File: config.mk
export PLATFORM = asap7
export DESIGN_NAME = param_proc
export DESIGN_NICKNAME = d
export VERILOG_FILES = /design/src/rtl/param_proc_pkg.sv /design/src/rtl/param_proc_alu.sv /design/src/rtl/param_proc.sv
export SDC_FILE = /design/constraint.sdc
export NUM_CORES = 1
export LEC_CHECK = 0
export ABC_AREA = 1
export BUFFER_PORTS_ARGS = -buffer_cell BUFx3_ASAP7_75t_R
export CELL_PAD_IN_SITES_DETAIL_PLACEMENT = 1
export CELL_PAD_IN_SITES_GLOBAL_PLACEMENT = 2
export CORE_AREA = 0.5 0.5 17.1 23.9
export CORNER = WC
export CTS_CLUSTER_DIAMETER = 40
export CTS_CLUSTER_SIZE = 10
export DETAILED_ROUTE_END_ITERATION = 8
export DIE_AREA = 0 0 17.6 24.4
export PLACE_DENSITY = 0.95
export REMOVE_ABC_BUFFERS = 1
export SETUP_SLACK_MARGIN = 30.0
export SLEW_MARGIN = 25
export SYNTH_ARGS = -nofsm -noshare
export SYNTH_HDL_FRONTEND = slang
export SYNTH_SLANG_ARGS = --single-unit
File: constraint.sdc
# times in ps, capacitances in fF
create_clock -name Clock -period 1730 [get_ports Clock]
set_input_delay 346 -clock Clock [delete_from_list [all_inputs] [get_ports Clock]]
set_output_delay 346 -clock Clock [all_outputs]
set_load 10 [all_outputs]
File: src/rtl/param_proc_pkg.sv
// Shared opcode, state and bus-select encodings for param_proc.
// Latency: none (types only). Backpressure: not applicable.
// Optional feature macro used by the design: PARAM_PROC_MVNZ_EN.
package param_proc_pkg;

    localparam logic [2:0] OP_MV   = 3'b000;
    localparam logic [2:0] OP_MVI  = 3'b001;
    localparam logic [2:0] OP_ADD  = 3'b010;
    localparam logic [2:0] OP_SUB  = 3'b011;
    localparam logic [2:0] OP_AND  = 3'b100;
    localparam logic [2:0] OP_MVNZ = 3'b101;
    localparam logic [2:0] OP_XOR  = 3'b110;
    localparam logic [2:0] OP_NOP  = 3'b111;

    typedef enum logic [1:0] {
        T0 = 2'd0,
        T1 = 2'd1,
        T2 = 2'd2,
        T3 = 2'd3
    } state_t;

    // R0-R7 occupy codes 0-7 so a register index maps straight onto a select.
    typedef enum logic [3:0] {
        SEL_R0   = 4'd0,
        SEL_R1   = 4'd1,
        SEL_R2   = 4'd2,
        SEL_R3   = 4'd3,
        SEL_R4   = 4'd4,
        SEL_R5   = 4'd5,
        SEL_R6   = 4'd6,
        SEL_R7   = 4'd7,
        SEL_G    = 4'd8,
        SEL_DIN  = 4'd9,
        SEL_NONE = 4'd10
    } bus_sel_t;

    function automatic logic is_alu_op(input logic [2:0] op);
        return (op == OP_ADD) || (op == OP_SUB) || (op == OP_AND) || (op == OP_XOR);
    endfunction

endpackage

File: src/rtl/param_proc_alu.sv
// W-wide ALU for add, sub, and, xor; other opcodes yield zero.
// Latency: combinational. Backpressure: none.
module param_proc_alu
    import param_proc_pkg::*;
#(
    parameter int W = 16
) (
    input  logic [W-1:0] a,
    input  logic [W-1:0] b,
    input  logic [2:0]   op,
    output logic [W-1:0] result
);

    always_comb begin
        result = '0;
        case (op)
            OP_ADD:  result = a + b;
            OP_SUB:  result = a + ~b + W'(1);
            OP_AND:  result = a & b;
            OP_XOR:  result = a ^ b;
            default: result = '0;
        endcase
    end

endmodule

File: src/rtl/param_proc.sv
// Multi-cycle W-bit processor: R0-R7, A, G on one shared bus; PARAM_PROC_MVNZ_EN enables mvnz.
// Latency: mv/mvi/nop 1 cycle after the Run edge, ALU ops 3 cycles; Done marks the last step.
// Backpressure: Run is sampled only in T0, one idle T0 cycle separates instructions.
module param_proc
    import param_proc_pkg::*;
#(
    parameter int W = 16
) (
    input  logic         Clock,
    input  logic         Resetn,
    input  logic [W-1:0] DIN,
    input  logic         Run,
    output logic         Done,
    output logic [W-1:0] BusWires
);

    state_t       state;
    logic [8:0]   ir;
    logic [W-1:0] r_q [8];
    logic [W-1:0] a_q;
    logic [W-1:0] g_q;
    logic [W-1:0] alu_result;

    logic [2:0]   op;
    logic [2:0]   rx;
    logic [2:0]   ry;
    bus_sel_t     bus_sel;
    logic         rx_wr;
    logic         a_wr;
    logic         g_wr;
    logic         done_c;

    assign op = ir[8:6];
    assign rx = ir[5:3];
    assign ry = ir[2:0];

    param_proc_alu #(.W(W)) u_alu (
        .a      (a_q),
        .b      (BusWires),
        .op     (op),
        .result (alu_result)
    );

    always_comb begin
        bus_sel = SEL_NONE;
        rx_wr   = 1'b0;
        a_wr    = 1'b0;
        g_wr    = 1'b0;
        done_c  = 1'b0;
        case (state)
            T1: begin
                case (op)
                    OP_MV: begin
                        bus_sel = bus_sel_t'({1'b0, ry});
                        rx_wr   = 1'b1;
                        done_c  = 1'b1;
                    end
                    OP_MVI: begin
                        bus_sel = SEL_DIN;
                        rx_wr   = 1'b1;
                        done_c  = 1'b1;
                    end
                    OP_ADD, OP_SUB, OP_AND, OP_XOR: begin
                        bus_sel = bus_sel_t'({1'b0, rx});
                        a_wr    = 1'b1;
                    end
`ifdef PARAM_PROC_MVNZ_EN
                    OP_MVNZ: begin
                        done_c = 1'b1;
                        if (g_q != '0) begin
                            bus_sel = bus_sel_t'({1'b0, ry});
                            rx_wr   = 1'b1;
                        end
                    end
`endif
                    default: done_c = 1'b1;
                endcase
            end
            T2: begin
                bus_sel = bus_sel_t'({1'b0, ry});
                g_wr    = 1'b1;
            end
            T3: begin
                bus_sel = SEL_G;
                rx_wr   = 1'b1;
                done_c  = 1'b1;
            end
            default: ;
        endcase
    end

    always_comb begin
        BusWires = '0;
        case (bus_sel)
            SEL_R0, SEL_R1, SEL_R2, SEL_R3,
            SEL_R4, SEL_R5, SEL_R6, SEL_R7: BusWires = r_q[bus_sel[2:0]];
            SEL_G:                          BusWires = g_q;
            SEL_DIN:                        BusWires = DIN;
            default:                        BusWires = '0;
        endcase
    end

    assign Done = done_c;

    always_ff @(posedge Clock or negedge Resetn) begin
        if (!Resetn) begin
            state <= T0;
            ir    <= '0;
            a_q   <= '0;
            g_q   <= '0;
            for (int i = 0; i < 8; i++) begin
                r_q[i] <= '0;
            end
        end else begin
            case (state)
                T0: if (Run) begin
                    ir    <= DIN[8:0];
                    state <= T1;
                end
                T1:      state <= is_alu_op(op) ? T2 : T0;
                T2:      state <= T3;
                default: state <= T0;
            endcase
            if (rx_wr) r_q[rx] <= BusWires;
            if (a_wr)  a_q     <= BusWires;
            if (g_wr)  g_q     <= alu_result;
        end
    end

endmodule

File: asap7_excerpts/config.mk
# Excerpt of asap7/config.mk
# A value set with ?= is a default, which the design's own settings replace.
export DONT_USE_CELLS          = *x1p*_ASAP7* *xp*_ASAP7*
export DONT_USE_CELLS          += SDF* ICG*
export PLACE_DENSITY ?= 0.60
export MIN_ROUTING_LAYER       ?= M2
export MIN_CLK_ROUTING_LAYER   ?= M4
export MAX_ROUTING_LAYER       ?= M7
File: asap7_excerpts/tech.lef
# Excerpt of asap7/lef/asap7_tech_1x_201209.lef
LAYER M2
  TYPE ROUTING ;
  DIRECTION HORIZONTAL ;
  WIDTH 0.018 ;
  PITCH 0.045 0.036 ;
END M2
LAYER M3
  TYPE ROUTING ;
  DIRECTION VERTICAL ;
  PITCH 0.036 ;
  WIDTH 0.018 ;
END M3
LAYER M4
  TYPE ROUTING ;
  DIRECTION HORIZONTAL ;
  PITCH 0.048 ;
  WIDTH 0.024 ;
END M4
LAYER M5
  TYPE ROUTING ;
  DIRECTION VERTICAL ;
  PITCH 0.048 ;
  WIDTH 0.024 ;
END M5
LAYER M6
  TYPE ROUTING ;
  DIRECTION HORIZONTAL ;
  PITCH 0.064 ;
  WIDTH 0.032 ;
END M6
LAYER M7
  TYPE ROUTING ;
  DIRECTION VERTICAL ;
  PITCH 0.064 ;
  WIDTH 0.032 ;
  TYPE ROUTING ;
  DIRECTION VERTICAL ;
END M7
# Excerpt of asap7/lef/asap7sc7p5t_28_R_1x_220121a.lef
SITE asap7sc7p5t
  CLASS CORE ;
  SIZE 0.054 BY 0.270 ;
END asap7sc7p5t
File: asap7_excerpts/setRC.tcl
# Excerpt of asap7/setRC.tcl
# Resistance in kohm and capacitance in fF, per um of wire. Final timing uses extracted values instead.
set_layer_rc -layer M2 -resistance 4.62311E-02 -capacitance 1.84542E-01
set_layer_rc -layer M3 -resistance 3.63251E-02 -capacitance 1.53955E-01
set_layer_rc -layer M4 -resistance 2.03083E-02 -capacitance 1.89434E-01
set_layer_rc -layer M5 -resistance 1.93005E-02 -capacitance 1.71593E-01
set_layer_rc -layer M6 -resistance 1.18619E-02 -capacitance 1.76146E-01
set_layer_rc -layer M7 -resistance 1.25311E-02 -capacitance 1.47030E-01
set_wire_rc -signal -resistance 3.23151E-02 -capacitance 1.73323E-01
set_wire_rc -clock -resistance 5.13971E-02 -capacitance 1.44549E-01
File: asap7_excerpts/cells.lib
/* Excerpt of the cell library that the flow read, with its values unchanged. It holds, for a
   selection of cell families, the type with the most instances after synthesis of run 1. It also
   covers part of the worst setup path after layout of run 1. Some of that path's arcs have their
   delay table, with only the index points near the path's slews and loads. Where several tables fit
   an arc's edges, the slowest sets its delay; tables that set no delay on this path are left out.
   The other tables are samples, cut to their first index points. Units and nominal conditions, the
   same in each file, are given once. Other cells, attributes and tables are omitted. */
/* asap7/lib/NLDM/asap7sc7p5t_AO_RVT_SS_nldm_211120.lib.gz */
library (asap7sc7p5t_AO_RVT_SS_nldm_211120) {
  delay_model : table_lookup;
  capacitive_load_unit (1,ff);
  leakage_power_unit : "1pW";
  time_unit : "1ps";
  voltage_unit : "1V";
  nom_temperature : 100;
  nom_voltage : 0.63;
  operating_conditions (PVT_0P63V_100C) {
    process : 1;
    temperature : 100;
    voltage : 0.63;
  }
  lu_table_template (delay_template_7x7_x1) {
    variable_1 : input_net_transition;
    variable_2 : total_output_net_capacitance;
  }
  cell (AO21x1_ASAP7_75t_R) {
    area : 0.08748;
    leakage_power () {
      value : 1595.57;
    }
    pin (Y) {
      direction : output;
      function : "(A1 * A2) + (B)";
    }
    pin (A1) {
      direction : input;
      capacitance : 0.514506;
      rise_capacitance : 0.514506;
      fall_capacitance : 0.50706;
    }
    pin (A2) {
      direction : input;
      capacitance : 0.528252;
      rise_capacitance : 0.528014;
      fall_capacitance : 0.528252;
    }
    pin (B) {
      direction : input;
      capacitance : 0.529141;
      rise_capacitance : 0.525341;
      fall_capacitance : 0.529141;
    }
  }
  cell (AOI21x1_ASAP7_75t_R) {
    area : 0.11664;
    pin (Y) {
      direction : output;
      function : "(!A1 * !B) + (!A2 * !B)";
      timing () {
        related_pin : "B";
        timing_sense : negative_unate;
        timing_type : combinational;
        when : "(A1 * !A2)";
        cell_rise (delay_template_7x7_x1) {
          index_1 ("10, 20, 40");
          index_2 ("0.36, 0.72");
          values ( \
            "14.0341, 16.4854", \
            "17.0664, 19.4792", \
            "21.4104, 24.5949" \
          );
        }
      }
    }
    pin (A1) {
      direction : input;
      capacitance : 1.02945;
      rise_capacitance : 1.02081;
      fall_capacitance : 1.02945;
    }
    pin (A2) {
      direction : input;
      capacitance : 0.885352;
      rise_capacitance : 0.885352;
      fall_capacitance : 0.883103;
    }
    pin (B) {
      direction : input;
      capacitance : 1.06635;
      rise_capacitance : 1.06635;
      fall_capacitance : 1.06424;
    }
  }
}
/* asap7/lib/NLDM/asap7sc7p5t_INVBUF_RVT_SS_nldm_220122.lib.gz */
library (asap7sc7p5t_INVBUF_RVT_SS_nldm_211120) {
  lu_table_template (delay_template_7x7_x1) {
    variable_1 : input_net_transition;
    variable_2 : total_output_net_capacitance;
  }
  cell (BUFx2_ASAP7_75t_R) {
    area : 0.0729;
    pin (Y) {
      direction : output;
      function : "A";
      timing () {
        related_pin : "A";
        timing_sense : positive_unate;
        timing_type : combinational;
        cell_rise (delay_template_7x7_x1) {
          index_1 ("20, 40, 80");
          index_2 ("11.52, 23.04, 46.08");
          values ( \
            "63.53, 100.531, 174.337", \
            "70.2806, 107.291, 181.112", \
            "80.8792, 117.768, 191.583" \
          );
        }
      }
    }
    pin (A) {
      direction : input;
      capacitance : 0.5065;
      rise_capacitance : 0.5065;
      fall_capacitance : 0.506375;
    }
  }
  cell (INVx1_ASAP7_75t_R) {
    area : 0.04374;
    leakage_power () {
      value : 707.158;
    }
    pin (Y) {
      direction : output;
      function : "!A";
    }
    pin (A) {
      direction : input;
      capacitance : 0.578766;
      rise_capacitance : 0.578766;
      fall_capacitance : 0.578112;
    }
  }
  cell (INVx3_ASAP7_75t_R) {
    area : 0.0729;
    pin (Y) {
      direction : output;
      function : "!A";
      timing () {
        related_pin : "A";
        timing_sense : negative_unate;
        timing_type : combinational;
        cell_fall (delay_template_7x7_x1) {
          index_1 ("80, 160");
          index_2 ("5.76, 11.52, 23.04");
          values ( \
            "36.0137, 49.9321, 70.5074", \
            "49.2485, 68.9588, 97.2567" \
          );
        }
      }
    }
    pin (A) {
      direction : input;
      capacitance : 1.64217;
      rise_capacitance : 1.64217;
      fall_capacitance : 1.6398;
    }
  }
}
/* asap7/lib/NLDM/asap7sc7p5t_OA_RVT_SS_nldm_211120.lib.gz */
library (asap7sc7p5t_OA_RVT_SS_nldm_211120) {
  lu_table_template (delay_template_7x7_x1) {
    variable_1 : input_net_transition;
    variable_2 : total_output_net_capacitance;
  }
  cell (OAI21x1_ASAP7_75t_R) {
    area : 0.11664;
    pin (Y) {
      direction : output;
      function : "(!A1 * !A2) + (!B)";
      timing () {
        related_pin : "B";
        timing_sense : negative_unate;
        timing_type : combinational;
        when : "(!A1 * A2)";
        cell_rise (delay_template_7x7_x1) {
          index_1 ("160, 320");
          index_2 ("0.72, 1.44");
          values ( \
            "29.4795, 37.3772", \
            "37.8437, 48.1842" \
          );
        }
      }
    }
    pin (A1) {
      direction : input;
      capacitance : 1.02824;
      rise_capacitance : 1.02824;
      fall_capacitance : 1.01848;
    }
    pin (A2) {
      direction : input;
      capacitance : 0.874367;
      rise_capacitance : 0.874367;
      fall_capacitance : 0.872499;
    }
    pin (B) {
      direction : input;
      capacitance : 1.16756;
      rise_capacitance : 1.16664;
      fall_capacitance : 1.16756;
    }
  }
}
/* asap7/lib/NLDM/asap7sc7p5t_SEQ_RVT_SS_nldm_220123.lib */
library (asap7sc7p5t_SEQ_RVT_SS_nldm_220123) {
  power_lut_template (passive_power_template_7x1) {
    variable_1 : input_transition_time;
  }
  cell (DFFASRHQNx1_ASAP7_75t_R) {
    area : 0.37908;
    leakage_power () {
      value : 4004.39;
    }
    pin (QN) {
      direction : output;
      function : "IQN";
    }
    pin (CLK) {
      direction : input;
      capacitance : 0.433982;
      rise_capacitance : 0.433982;
      fall_capacitance : 0.433396;
      internal_power () {
        when : "(!D * !RESETN * !SETN * !QN)";
        rise_power (passive_power_template_7x1) {
          index_1 ("5, 10, 20");
          values ( \
            "0.212268, 0.210696, 0.208206" \
          );
        }
      }
    }
    pin (D) {
      direction : input;
      capacitance : 0.527811;
      rise_capacitance : 0.527811;
      fall_capacitance : 0.521693;
    }
    pin (RESETN) {
      direction : input;
      capacitance : 0.704025;
      rise_capacitance : 0.704025;
      fall_capacitance : 0.701066;
    }
    pin (SETN) {
      direction : input;
      capacitance : 1.02641;
      rise_capacitance : 1.02641;
      fall_capacitance : 1.0259;
    }
    ff (IQN,IQNN) {
      clear : "!SETN";
      clocked_on : "CLK";
      next_state : "!D";
      preset : "!RESETN";
    }
  }
}
/* asap7/lib/NLDM/asap7sc7p5t_SIMPLE_RVT_SS_nldm_211120.lib.gz */
library (asap7sc7p5t_SIMPLE_RVT_SS_nldm_211120) {
  lu_table_template (delay_template_7x7_x1) {
    variable_1 : input_net_transition;
    variable_2 : total_output_net_capacitance;
  }
  power_lut_template (power_template_7x7_x1) {
    variable_1 : input_transition_time;
    variable_2 : total_output_net_capacitance;
  }
  cell (NAND2x2_ASAP7_75t_R) {
    area : 0.1458;
    pin (Y) {
      direction : output;
      function : "(!A) + (!B)";
      timing () {
        related_pin : "B";
        timing_sense : negative_unate;
        timing_type : combinational;
        cell_rise (delay_template_7x7_x1) {
          index_1 ("40, 80");
          index_2 ("1.44, 2.88, 5.76");
          values ( \
            "23.2688, 29.5775, 39.4848", \
            "31.0298, 39.5017, 52.8463" \
          );
        }
      }
    }
    pin (A) {
      direction : input;
      capacitance : 1.79122;
      rise_capacitance : 1.79122;
      fall_capacitance : 1.73033;
    }
    pin (B) {
      direction : input;
      capacitance : 1.91095;
      rise_capacitance : 1.91095;
      fall_capacitance : 1.90864;
    }
  }
  cell (NOR2x1_ASAP7_75t_R) {
    area : 0.08748;
    leakage_power () {
      value : 1352.53;
    }
    pin (Y) {
      direction : output;
      function : "(!A * !B)";
      timing () {
        related_pin : "A";
        timing_sense : negative_unate;
        timing_type : combinational;
        cell_fall (delay_template_7x7_x1) {
          index_1 ("40, 80");
          index_2 ("0.72, 1.44");
          values ( \
            "23.6587, 28.3449", \
            "32.5823, 38.8807" \
          );
        }
      }
      internal_power () {
        related_pin : "B";
        rise_power (power_template_7x7_x1) {
          index_1 ("5, 10, 20");
          index_2 ("0.72, 1.44");
          values ( \
            "0.179063, 0.181669", \
            "0.174262, 0.177388", \
            "0.170389, 0.172932" \
          );
        }
      }
    }
    pin (A) {
      direction : input;
      capacitance : 0.940205;
      rise_capacitance : 0.913092;
      fall_capacitance : 0.940205;
    }
    pin (B) {
      direction : input;
      capacitance : 0.955654;
      rise_capacitance : 0.955654;
      fall_capacitance : 0.953931;
    }
  }
}
## Cells and area after synthesis of run 1, for the excerpt's cell types

Instances and area:

| library cell | number | area (um^2) |
|---|---|---|
| NOR2x1 | 239 | 20.908 |
| AO21x1 | 188 | 16.446 |
| DFFASRHQNx1 | 171 | 64.823 |
| INVx1 | 154 | 6.736 |
| OAI21x1 | 130 | 15.163 |
| AOI21x1 | 109 | 12.714 |
| BUFx2 | 65 | 4.738 |
| NAND2x2 | 5 | 0.729 |
| INVx3 | 1 | 0.073 |
| types not in the excerpt (25) | 303 | 32.251 |
| total | 1365 | 174.581 |

## Worst setup path after layout of run 1, arc by arc

With extracted wires. A load is pins plus wire; the timer also models wire resistance, so a delay can differ from the table's value at that load.

| launch | value |
|---|---|
| path kind | reg2out |
| clock arrival at the launching flip-flop | 115.6 ps |

Arcs:

| library cell | pins | transitions | input wire delay (ps) | input slew (ps) | fanout | load (fF) | cell delay (ps) |
|---|---|---|---|---|---|---|---|
| DFFASRHQNx1 | CLK to QN | rise to rise | 0.0 | 19.3 | 13 | 9.48 | 149.2 |
| INVx3 | A to Y | rise to fall | 1.0 | 157.4 | 8 | 8.44 | 57.4 |
| NAND2x2 | B to Y | fall to rise | 1.0 | 68.5 | 4 | 4.21 | 42.3 |
| AOI21x1 | B to Y | rise to fall | 0.2 | 71.3 | 2 | 2.56 | 36.9 |
| BUFx2 | A to Y | fall to fall | 0.2 | 40.8 | 6 | 7.47 | 56.6 |
| AND2x2 | B to Y | fall to fall | 0.6 | 46.1 | 1 | 1.14 | 41.6 |
| AOI21x1 | B to Y | fall to rise | 0.1 | 14.2 | 1 | 0.56 | 16.7 |
| BUFx2 | A to Y | rise to rise | 0.0 | 26.1 | 20 | 28.45 | 111.0 |
| INVx2 | A to Y | rise to fall | 11.4 | 228.7 | 14 | 21.48 | 130.9 |
| OAI21x1 | B to Y | fall to rise | 6.5 | 173.0 | 1 | 1.10 | 34.4 |
| NOR2x1 | A to Y | rise to fall | 0.1 | 48.7 | 1 | 1.13 | 28.4 |
| OAI21x1 | A1 to Y | fall to rise | 0.1 | 29.0 | 16 | 13.52 | 102.5 |
| BUFx3 | A to Y | rise to rise | 0.5 | 210.0 | 1 | 10.10 | 83.6 |

| at the end point | value |
|---|---|
| data arrival time | 1029.6 ps |
| data required time | 1384.0 ps |
| setup slack | 354.4 ps |

==> results of run 1 <==
## registers in the layout, indices dropped and copies added (netlist names)
name   count
state      2
r_q      128
g_q       16
ir         9
a_q       16
## placed cells by master (no fill, tap or decap), types with 6 or more instances in the layout
master       instances
AND3x1              18
NAND2x1             96
OAI21x1            130
OR2x2                8
INVx1              153
AND2x2              43
OA21x2              29
INVx3                7
AO221x1              8
NOR2x1             239
BUFx2               18
XOR2x2              31
BUFx16f             16
AOI21x1            109
BUFx6f              10
DFFASRHQNx1        171
BUFx10              10
AOI22x1              7
BUFx3               36
TIEHIx1            171
OR3x1               12
AOI211x1             6
NAND3x1              8
AO21x1             188
## worst min path at each step
stage                start     end  slack, ps  cells past startpoint
global placement    g_q[0]  g_q[0]         85                      1
CTS                 g_q[0]  g_q[0]         85                      1
finish              g_q[0]  g_q[0]         86                      1
detailed placement  g_q[0]  g_q[0]         85                      1
global route        g_q[0]  g_q[0]         87                      1
floorplan           g_q[0]  g_q[0]         80                      1
## synth_stat cells
| cell type | n | area, um2 |
|---|---|---|
| OAI21x1 | 130 | 15.2 |
| BUFx5 | 1 | 0.117 |
| INVx3 | 1 | 0.0729 |
| NAND2x2 | 5 | 0.729 |
| AO32x1 | 2 | 0.233 |
| NAND2x1 | 96 | 8.40 |
| AO221x1 | 8 | 1.17 |
| AO21x1 | 188 | 16.4 |
| NAND3x1 | 8 | 1.28 |
| AOI211x1 | 6 | 1.05 |
| NOR3x1 | 5 | 0.802 |
| AOI22x1 | 7 | 1.02 |
| INVx1 | 154 | 6.74 |
| INVx2 | 4 | 0.233 |
| AND3x1 | 18 | 1.57 |
| MAJx2 | 3 | 0.394 |
| OA22x2 | 2 | 0.292 |
| FAx1 | 2 | 0.408 |
| BUFx3 | 11 | 0.962 |
| XNOR2x2 | 1 | 0.160 |
| OAI22x1 | 1 | 0.146 |
| XOR2x2 | 31 | 4.97 |
| OA21x2 | 29 | 2.96 |
| XOR2x1 | 1 | 0.175 |
| AND2x2 | 43 | 3.76 |
| OR2x2 | 8 | 0.700 |
| OR3x1 | 12 | 1.05 |
| NOR2x1 | 239 | 20.9 |
| AOI21x1 | 109 | 12.7 |
| DFFASRHQNx1 | 171 | 64.8 |
| BUFx4f | 2 | 0.233 |
| BUFx2 | 65 | 4.74 |
| OA211x2 | 1 | 0.117 |
| TIEHIx1 | 1 | 0.0437 |
## through the flow
stage               setup WS [ps]  instance area (um2)  utilization
global route                  311                  196        0.512
floorplan                     274                  176            -
finish                        354                  196        0.512
detailed placement            403                  188        0.489
global placement              420                  186        0.484
CTS                           276                  195        0.508
## worst register-to-register path: stages, from the launching register on
cell and delay (ps):
DFFASRHQNx1 149, INVx3 58, NAND2x2 43, AOI21x1 37
BUFx2 57, AND2x2 42, AOI21x1 17, BUFx2 111
INVx2 142, OAI21x1 36, NOR2x1 30, OAI21x1 89
NAND2x1 77, NAND2x2 53, NOR3x1 36, OAI21x1 56
INVx1 31, AOI21x1 27, OR2x2 36, AOI21x1 16
AOI21x1 20
## kinds of logic (layout without fill, tap and decap cells)
kind of cell / Yosys count / count (layout)
xor gates and xnor gates: 33 / 33
DFF: 171 / 171
adders and majority gates: 5 / 5
AOI/OAI and AO/OA: 483 / 483
other: 1 / 171
buffers and inverters: 238 / 267
and+or+nand+nor: 434 / 434
## final cells by class
cell class              count  area, um2  area share
well taps                 172       5.02      0.0255
clock buffers              23       6.31      0.0321
inverters                 159       7.06      0.0359
repair buffers             76       8.41      0.0428
clock inverters             9      0.714     0.00364
tie cells                 171       7.48      0.0381
flip-flops and latches    171       64.8       0.330
multi-input cells         955       96.6       0.492
## routing by layer
layer | vias to the layer above | track usage | part of all wire | wire length [um]
M4 | 56 | 0.0186 | 0.067 | 274
M7 | - | 0 | 0 | 0
M1 | 4629 | - | - | -
M3 | 539 | 0.281 | 0.58 | 2350
M2 | 7027 | 0.258 | 0.34 | 1400
M5 | 0 | 0.0172 | 0.013 | 53
M6 | 0 | 0 | 0 | 0
==> flow_summary_export.csv, run 1 <==
group,metric,value,unit
yosys,yosys.area_share.simple,0.225,
finish,diodes,0,
cts,cts-root-buf,"BUFx8",
sta,min_period,1376,ps
sta,final-hold-violation-count,0,
yosys,syn_avg_cell_area,0.128,um2
route,totalWireLength,4080,um
floorplanning,die_w,17.6,um
cts,cts_tree,"built",
global_route,grt_util_all_layers,0.120,
sta,clock_skew,11.0,ps
yosys,synth-xor-area-share,0.0304,
sta,rsz0062_at_grt,"false",
route,antenna_left,0,
critical_path,required,1384,ps
route,dr.pass1.iters,4,
yosys,synth-compound-area-share,0.294,
critical_path,critical_path.startpoint_type,"flip-flop",
floorplanning,row_count,86,
floorplanning,io-pin-count,36,
job,drv_cap,0,
critical_path,criticalPathCategory,"flip-flop to output pin",
critical_path,cp_slowest_stage_delay,149,ps
critical_path,r2r_start,"state[0]",
yosys,synth_seq_cells,171,
route,viasPerCell,7.06,
critical_path,crit_slowest_cell,"DFFASRHQNx1",
sta,max_slew.worst_pin.slew,233,ps
cts,h-tree-depth,4,
placed_design,dp.cells,1696,
global_route,grt_max_degree,80,
cts,cts_resized,0,
critical_path,crit_buf_inv,5,
cts,clk-insertion-delay-late,116,ps
yosys,yosys_warnings,1,
cts,cts.sinks,171,
route,drc,0,
critical_path,endpoint,"BusWires[12]",
cts,cts_buffers,17,
floorplanning,die_h,24.4,um
sta,slew_headroom,0.272,
critical_path,setup.worst_path.start,"state[0]",
sta,fmax,0.727,GHz
sta,fin_setup_tns,0,ps
critical_path,cp_max_fo,20,
cts,cts_setup_buffers,0,
yosys,synthesis.instances,1365,
cts,clockBufferDepth,2,
critical_path,cp.depth,12,
yosys,ys_types,34,
route,drt-initial-drc-count,197,
critical_path,r2r_slack,529,ps
finish,drive_gt1_frac,0.152,
yosys,synth_fa_ha_area_frac,0.00459,
yosys,synth_comb_area_leader,"compound AO/OA/AOI/OAI gates",
placed_design,numPortBuffers,35,
yosys,yosysSeqAreaShare,0.371,
placed_design,place_congestion,0.569,
finish,nFillCells,2641,
critical_path,r2r-end,"g_q[10]",
global_route,grt_pass1_wl,6340,um
placed_design,hpwl,3040,um
floorplanning,die_area,429,um2
sta,slew_violations,0,
critical_path,crit_family,"buffers and inverters",
sta,whs,86.2,ps
critical_path,r2r_cells,20,
route,wl_per_cell,2.35,um
critical_path,cp-end-kind,"output pin",
finish,final_nets,1572,
yosys,syn_area,175,um2
route,num_vias,12300,
finish,stdcell_count,1736,
run_status,status,"finished clean",
cts,holdBufCountCts,0,
finish,area_delta_synth_final,12.5,%
global_route,grt_pass1_vias,11700,
global_route,overflow,0,
cts,clk_pin_slew_worst_paths,19,ps
sta,fin_crit_sh,0.795,
min_path,hold_class,"flip-flop to flip-flop",
critical_path,crit_chain,"INVx3 -> NAND2x2 -> AOI21x1 -> BUFx2 -> AND2x2 -> AOI21x1 -> BUFx2 -> INVx2 -> OAI21x1 -> NOR2x1 -> OAI21x1 -> BUFx3",
sta,setup_violations,0,
floorplanning,initial_core_util,0.455,
floorplanning,core_area,384,um2
critical_path,arrival,1030,ps
Power of run 1 is not shown: default switching activity piles up to over one toggle a cycle in this logic, so the estimate is an artifact.
==> inputs of run 2 (changes only) <==
CORE_AREA = 0.5 0.5 17.7 24.7   (was 0.5 0.5 17.1 23.9)
DIE_AREA = 0 0 18.2 25.2   (was 0 0 17.6 24.4)
PLACE_DENSITY = 0.92   (was 0.95)
clock period = 1350 ps   (was 1730 ps; I/O delays follow)
==> run 2 against run 1 <==
Net effect:
- die area rose by 6.8%
- global-route usage fell by 0.32 points
- critical path depth fell by 1
- flip-flop and latch count stayed put
- cell count up 0.75%
- register-to-register slack worse by 330 ps
- wire length up 3.8%
- core utilization shrank 3.3 points
- worst setup slack worse by 270 ps
- clock-buffer cell count down 2
- critical endpoint is now BusWires[10]
- largest cell class unchanged
==> flow_summary_export.csv, run 2 (synthesis gave the netlist of run 1 again) <==
group,metric,value,unit
critical_path,r2r_slack,195,ps
finish,top_regs,"r_q (128), a_q (16), g_q (16)",
critical_path,endpoint,"BusWires[10]",
finish,multi_input_area,96.6,um2
floorplanning,die_area,459,um2
cts,cts_tree,"built",
floorplanning,row_count,89,
finish,drive_gt1_frac,0.155,
critical_path,criticalPathCategory,"flip-flop to output pin",
route,num_vias,12500,
floorplanning,die_w,18.2,um
global_route,grt_util_all_layers,0.117,
sta,max_slew.worst_pin.slew,232,ps
cts,clk_pin_slew_worst_paths,20,ps
finish,final_cell_mix,"239 x NOR2x1, 188 x AO21x1, 171 x DFFASRHQNx1, 171 x TIEHIx1, 153 x INVx1",
cts,cts_setup_buffers,0,
cts,cts_buffers,17,
global_route,busiest_layer,"M3",
critical_path,critical_path.startpoint_type,"flip-flop",
global_route,grt_pass1_wl,6660,um
floorplanning,core_area,411,um2
floorplanning,die_h,25.2,um
cts,holdBufCountCts,0,
route,wl_per_cell,2.42,um
floorplanning,io-pin-count,36,
critical_path,r2r_cells,19,
floorplanning,initial_core_util,0.424,
sta,final-hold-violation-count,0,
sta,rsz0062_at_grt,"false",
placed_design,place_congestion,0.557,
critical_path,required,1080,ps
cts,h-tree-depth,4,
route,viasPerCell,7.17,
critical_path,r2r_start,"state[0]",
placed_design,numPortBuffers,35,
sta,slew_violations,0,
route,drc,0,
route,totalWireLength,4230,um
min_path,min_from,"g_q[2]",
sta,fin_crit_sh,0.936,
global_route,grt_pass1_vias,12000,
cts,cts_resized,0,
critical_path,setup.worst_path.start,"state[0]",
placed_design,hpwl,3080,um
finish,final_nets,1579,
run_status,status,"finished clean",
sta,fmax,0.791,GHz
finish,final_common_cell,"NOR2x1",
route,antenna_left,0,
critical_path,arrival,994,ps
finish,largest_register_ffs,128,
finish,seq_area,64.8,um2
sta,clock_skew,9.33,ps
finish,diodes,0,
job,drv_cap,0,
sta,min_period,1264,ps
min_path,hold_class,"flip-flop to flip-flop",
finish,finish.utilization,0.479,
finish,largest-register,"r_q",
global_route,overflow,0,
cts,clockBufferDepth,2,
sta,setup_violations,0,
finish,nFillCells,2769,
critical_path,r2r-end,"g_q[15]",
global_route,m4_usage,0.0166,
finish,area_delta_synth_final,12.9,%
critical_path,cp_max_fo,56,
route,dr.pass1.iters,4,
critical_path,cp-end-kind,"output pin",
global_route,grt_max_degree,90,
cts,cts-root-buf,"BUFx8",
sta,slew_headroom,0.276,
global_route,m3_usage,0.266,
global_route,grt_use_m2,0.260,
cts,clk-insertion-delay-late,115,ps
cts,cts.sinks,171,
route,drt-initial-drc-count,261,
==> run 2: cell count changes in the layout (fill, tap and decap cells not counted) <==
cell / previous run / this run
BUFx2: 18 / 26
BUFx6f: 10 / 6
INVx3: 7 / 3
BUFx3: 36 / 39
INVx4: 2 / 5
BUFx12f: 2 / 0
BUFx10: 10 / 9
BUFx24: 0 / 1
CKINVDCx5p33: 0 / 1
INVx5: 1 / 2
INVx6: 0 / 1
==> run 2: per-layer routing <==
layer | up-vias | wire length (um)
M1 | 4643 | -
M2 | 7255 | 1460
M3 | 583 | 2380
M4 | 54 | 339
M5 | 0 | 55
M6 | 0 | 0
M7 | - | 0
==> run 2: cell type report <==
cell class,count,area share
clock buffers,21,0.0306
clock inverters,11,0.00621
well taps,178,0.0263
tie cells,171,0.0379
repair buffers,83,0.0439
flip-flops and latches,171,0.329
inverters,159,0.0358
multi-input cells,955,0.490
==> run 2: per-stage QoR <==
stage	cell area, um2	worst slack, ps	TNS (ps)	hold slack, ps	std cells
2_1_floorplan	176	-106	-1188	79.6	1456
3_3_place_gp	187	191	0	82.8	1701
3_5_place_dp	188	217	0	83.5	1710
4_1_cts	196	91.6	0	83.4	1742
5_1_grt	197	49.9	0	86.9	1749
6_report	197	86.3	0	84.2	1749
==> run 2: worst min path at each step <==
stage	end	slack [ps]	cells past startpoint
6_report	g_q[2]	84	1
4_1_cts	g_q[2]	83	1
2_1_floorplan	g_q[0]	80	1
3_3_place_gp	g_q[2]	83	1
3_5_place_dp	g_q[2]	84	1
5_1_grt	g_q[4]	87	1
==> run 2: critical path: stages (launching register included) <==
cell	delay (ps)
DFFASRHQNx1	153
INVx3	58
NAND2x2	44
AOI21x1	40
NAND2x2	96
NAND2x2	83
BUFx6f	77
AND2x2	62
OAI21x1	22
AOI21x1	22
OAI21x1	101
BUFx3	82
Power of run 2 is left out for the same reason.
==> inputs of run 3 (changes only) <==
CORE_AREA = 0.5 0.5 18.8 26.2   (was 0.5 0.5 17.7 24.7)
DIE_AREA = 0 0 19.3 26.7   (was 0 0 18.2 25.2)
PLACE_DENSITY = 0.86   (was 0.92)
clock period = 1110 ps   (was 1350 ps; I/O delays follow)
==> run 3 against run 2 <==
Net effect:
- clock skew increased by 2.1 ps
- via count decreased by 0.55%
- clock-buffer cell count increased by 2
- hold slack got worse by 0.22 ps
- cell count increased by 1.0%
- final area increased by 0.15%
- critical path type unchanged
- critical endpoint is now BusWires[13]
- largest cell class unchanged
==> flow_summary_export.csv, run 3 (synthesis gave the netlist of run 1 again) <==
group,metric,value,unit
run_status,status,"finished clean",
sta,clock_skew,11.4,ps
critical_path,crit_family,"buffers and inverters",
global_route,grt_util_all_layers,0.105,
cts,clockBufferDepth,2,
critical_path,cp_max_fo,12,
finish,seq_area,64.8,um2
finish,top_regs,"r_q (128), a_q (16), g_q (16)",
critical_path,endpoint,"BusWires[13]",
critical_path,arrival,823,ps
finish,final_common_cell,"NOR2x1",
route,antenna_left,0,
sta,slew_violations,0,
route,drt-initial-drc-count,249,
critical_path,r2r_cells,20,
route,drc,0,
finish,final_area,197,um2
finish,finish.utilization,0.422,
critical_path,cp-end-kind,"output pin",
placed_design,numPortBuffers,35,
route,wl_per_cell,2.45,um
floorplanning,die_w,19.3,um
finish,largest_register_ffs,128,
cts,h-tree-depth,4,
cts,clk-insertion-delay-late,118,ps
finish,final_nets,1589,
floorplanning,die_h,26.7,um
global_route,grt_pass1_wl,6690,um
route,viasPerCell,7.05,
placed_design,hpwl,3190,um
global_route,overflow,0,
floorplanning,die_area,515,um2
finish,diodes,0,
global_route,grt_pass1_vias,11900,
floorplanning,initial_core_util,0.373,
finish,drive_gt1_frac,0.159,
sta,final-hold-violation-count,0,
critical_path,setup.worst_path.start,"ir[6]",
finish,area_delta_synth_final,13.1,%
placed_design,place_congestion,0.566,
route,num_vias,12500,
sta,fin_setup_tns,0,ps
global_route,grt_max_degree,81,
cts,cts_buffers,17,
critical_path,crit_chain,"INVx2 -> NAND2x1 -> INVx1 -> NOR2x1 -> AOI21x1 -> NAND2x1 -> BUFx2 -> OA21x2 -> OAI21x1 -> BUFx2 -> BUFx3",
critical_path,cp_slowest_stage_delay,136,ps
sta,whs,84.0,ps
placed_design,placed_cell_area,189,um2
sta,rsz0062_at_grt,"false",
global_route,busiest_layer,"M3",
finish,final_cell_mix,"239 x NOR2x1, 188 x AO21x1, 171 x DFFASRHQNx1, 171 x TIEHIx1, 152 x INVx1",
critical_path,required,888,ps
critical_path,r2r_start,"ir[8]",
cts,cts-root-buf,"BUFx8",
global_route,grt_use_m2,0.225,
critical_path,crit_slowest_cell,"DFFASRHQNx1",
critical_path,cp.depth,11,
cts,holdBufCountCts,0,
sta,max_slew.worst_pin.slew,220,ps
sta,slew_headroom,0.313,
route,totalWireLength,4340,um
critical_path,r2r-end,"g_q[12]",
cts,clk_pin_slew_worst_paths,19,ps
cts,cts_tree,"built",
floorplanning,core_area,468,um2
sta,setup_violations,0,
global_route,m3_usage,0.251,
floorplanning,row_count,95,
critical_path,crit_buf_inv,5,
finish,multi_input_area,96.7,um2
floorplanning,io-pin-count,36,
job,drv_cap,0,
global_route,m4_usage,0.0142,
critical_path,critical_path.startpoint_type,"flip-flop",
sta,min_period,1045,ps
sta,fin_crit_sh,0.942,
min_path,min_from,"g_q[0]",
sta,fmax,0.957,GHz
finish,nFillCells,2960,
route,dr.pass1.iters,3,
finish,largest-register,"r_q",
min_path,hold_class,"flip-flop to flip-flop",
critical_path,criticalPathCategory,"flip-flop to output pin",
cts,cts.sinks,171,
critical_path,r2r_slack,136,ps
-- run 3: cell type report --
cell class / instances / area share
Timing Repair Buffer: 93 / 0.0463
Inverter: 159 / 0.0359
Multi-Input combinational cell: 955 / 0.490
Tie cell: 171 / 0.0379
Sequential cell: 171 / 0.328
Clock inverter: 5 / 0.00229
Tap cell: 190 / 0.0281
Clock buffer: 23 / 0.0313
-- run 3: how the worst min path moves through the flow --
stage,endpoint,cells after the start,slack [ps]
2_1_floorplan,g_q[0],1,80
3_3_place_gp,g_q[0],1,83
3_5_place_dp,g_q[0],1,84
4_1_cts,g_q[0],1,84
5_1_grt,g_q[1],1,87
6_report,g_q[0],1,84
-- run 3: through the flow --
step | setup slack, ps | std cells
after global placement | 108 | 1717
after CTS | 31.6 | 1761
final | 64.6 | 1767
after detailed placement | 89.3 | 1727
after floorplan | -346 | 1456
after global routing | 33.4 | 1767
-- run 3: routing by layer --
| layer | share of wire | wire (um) | vias up |
|---|---|---|---|
| M1 | - | - | 4659 |
| M2 | 0.36 | 1560 | 7303 |
| M3 | 0.58 | 2510 | 458 |
| M4 | 0.051 | 220 | 46 |
| M5 | 0.010 | 44 | 0 |
| M6 | 0 | 0 | 0 |
| M7 | 0 | 0 | - |
-- run 3: what timing repair did --
item / 4_1_cts / 5_1_grt
pin swaps: 4 / 1
gates resized for setup: 1 / 2
endpoints found under the setup margin: 10 / 5
setup buffers: 6 / 2
Power of run 3 is left out for the same reason.
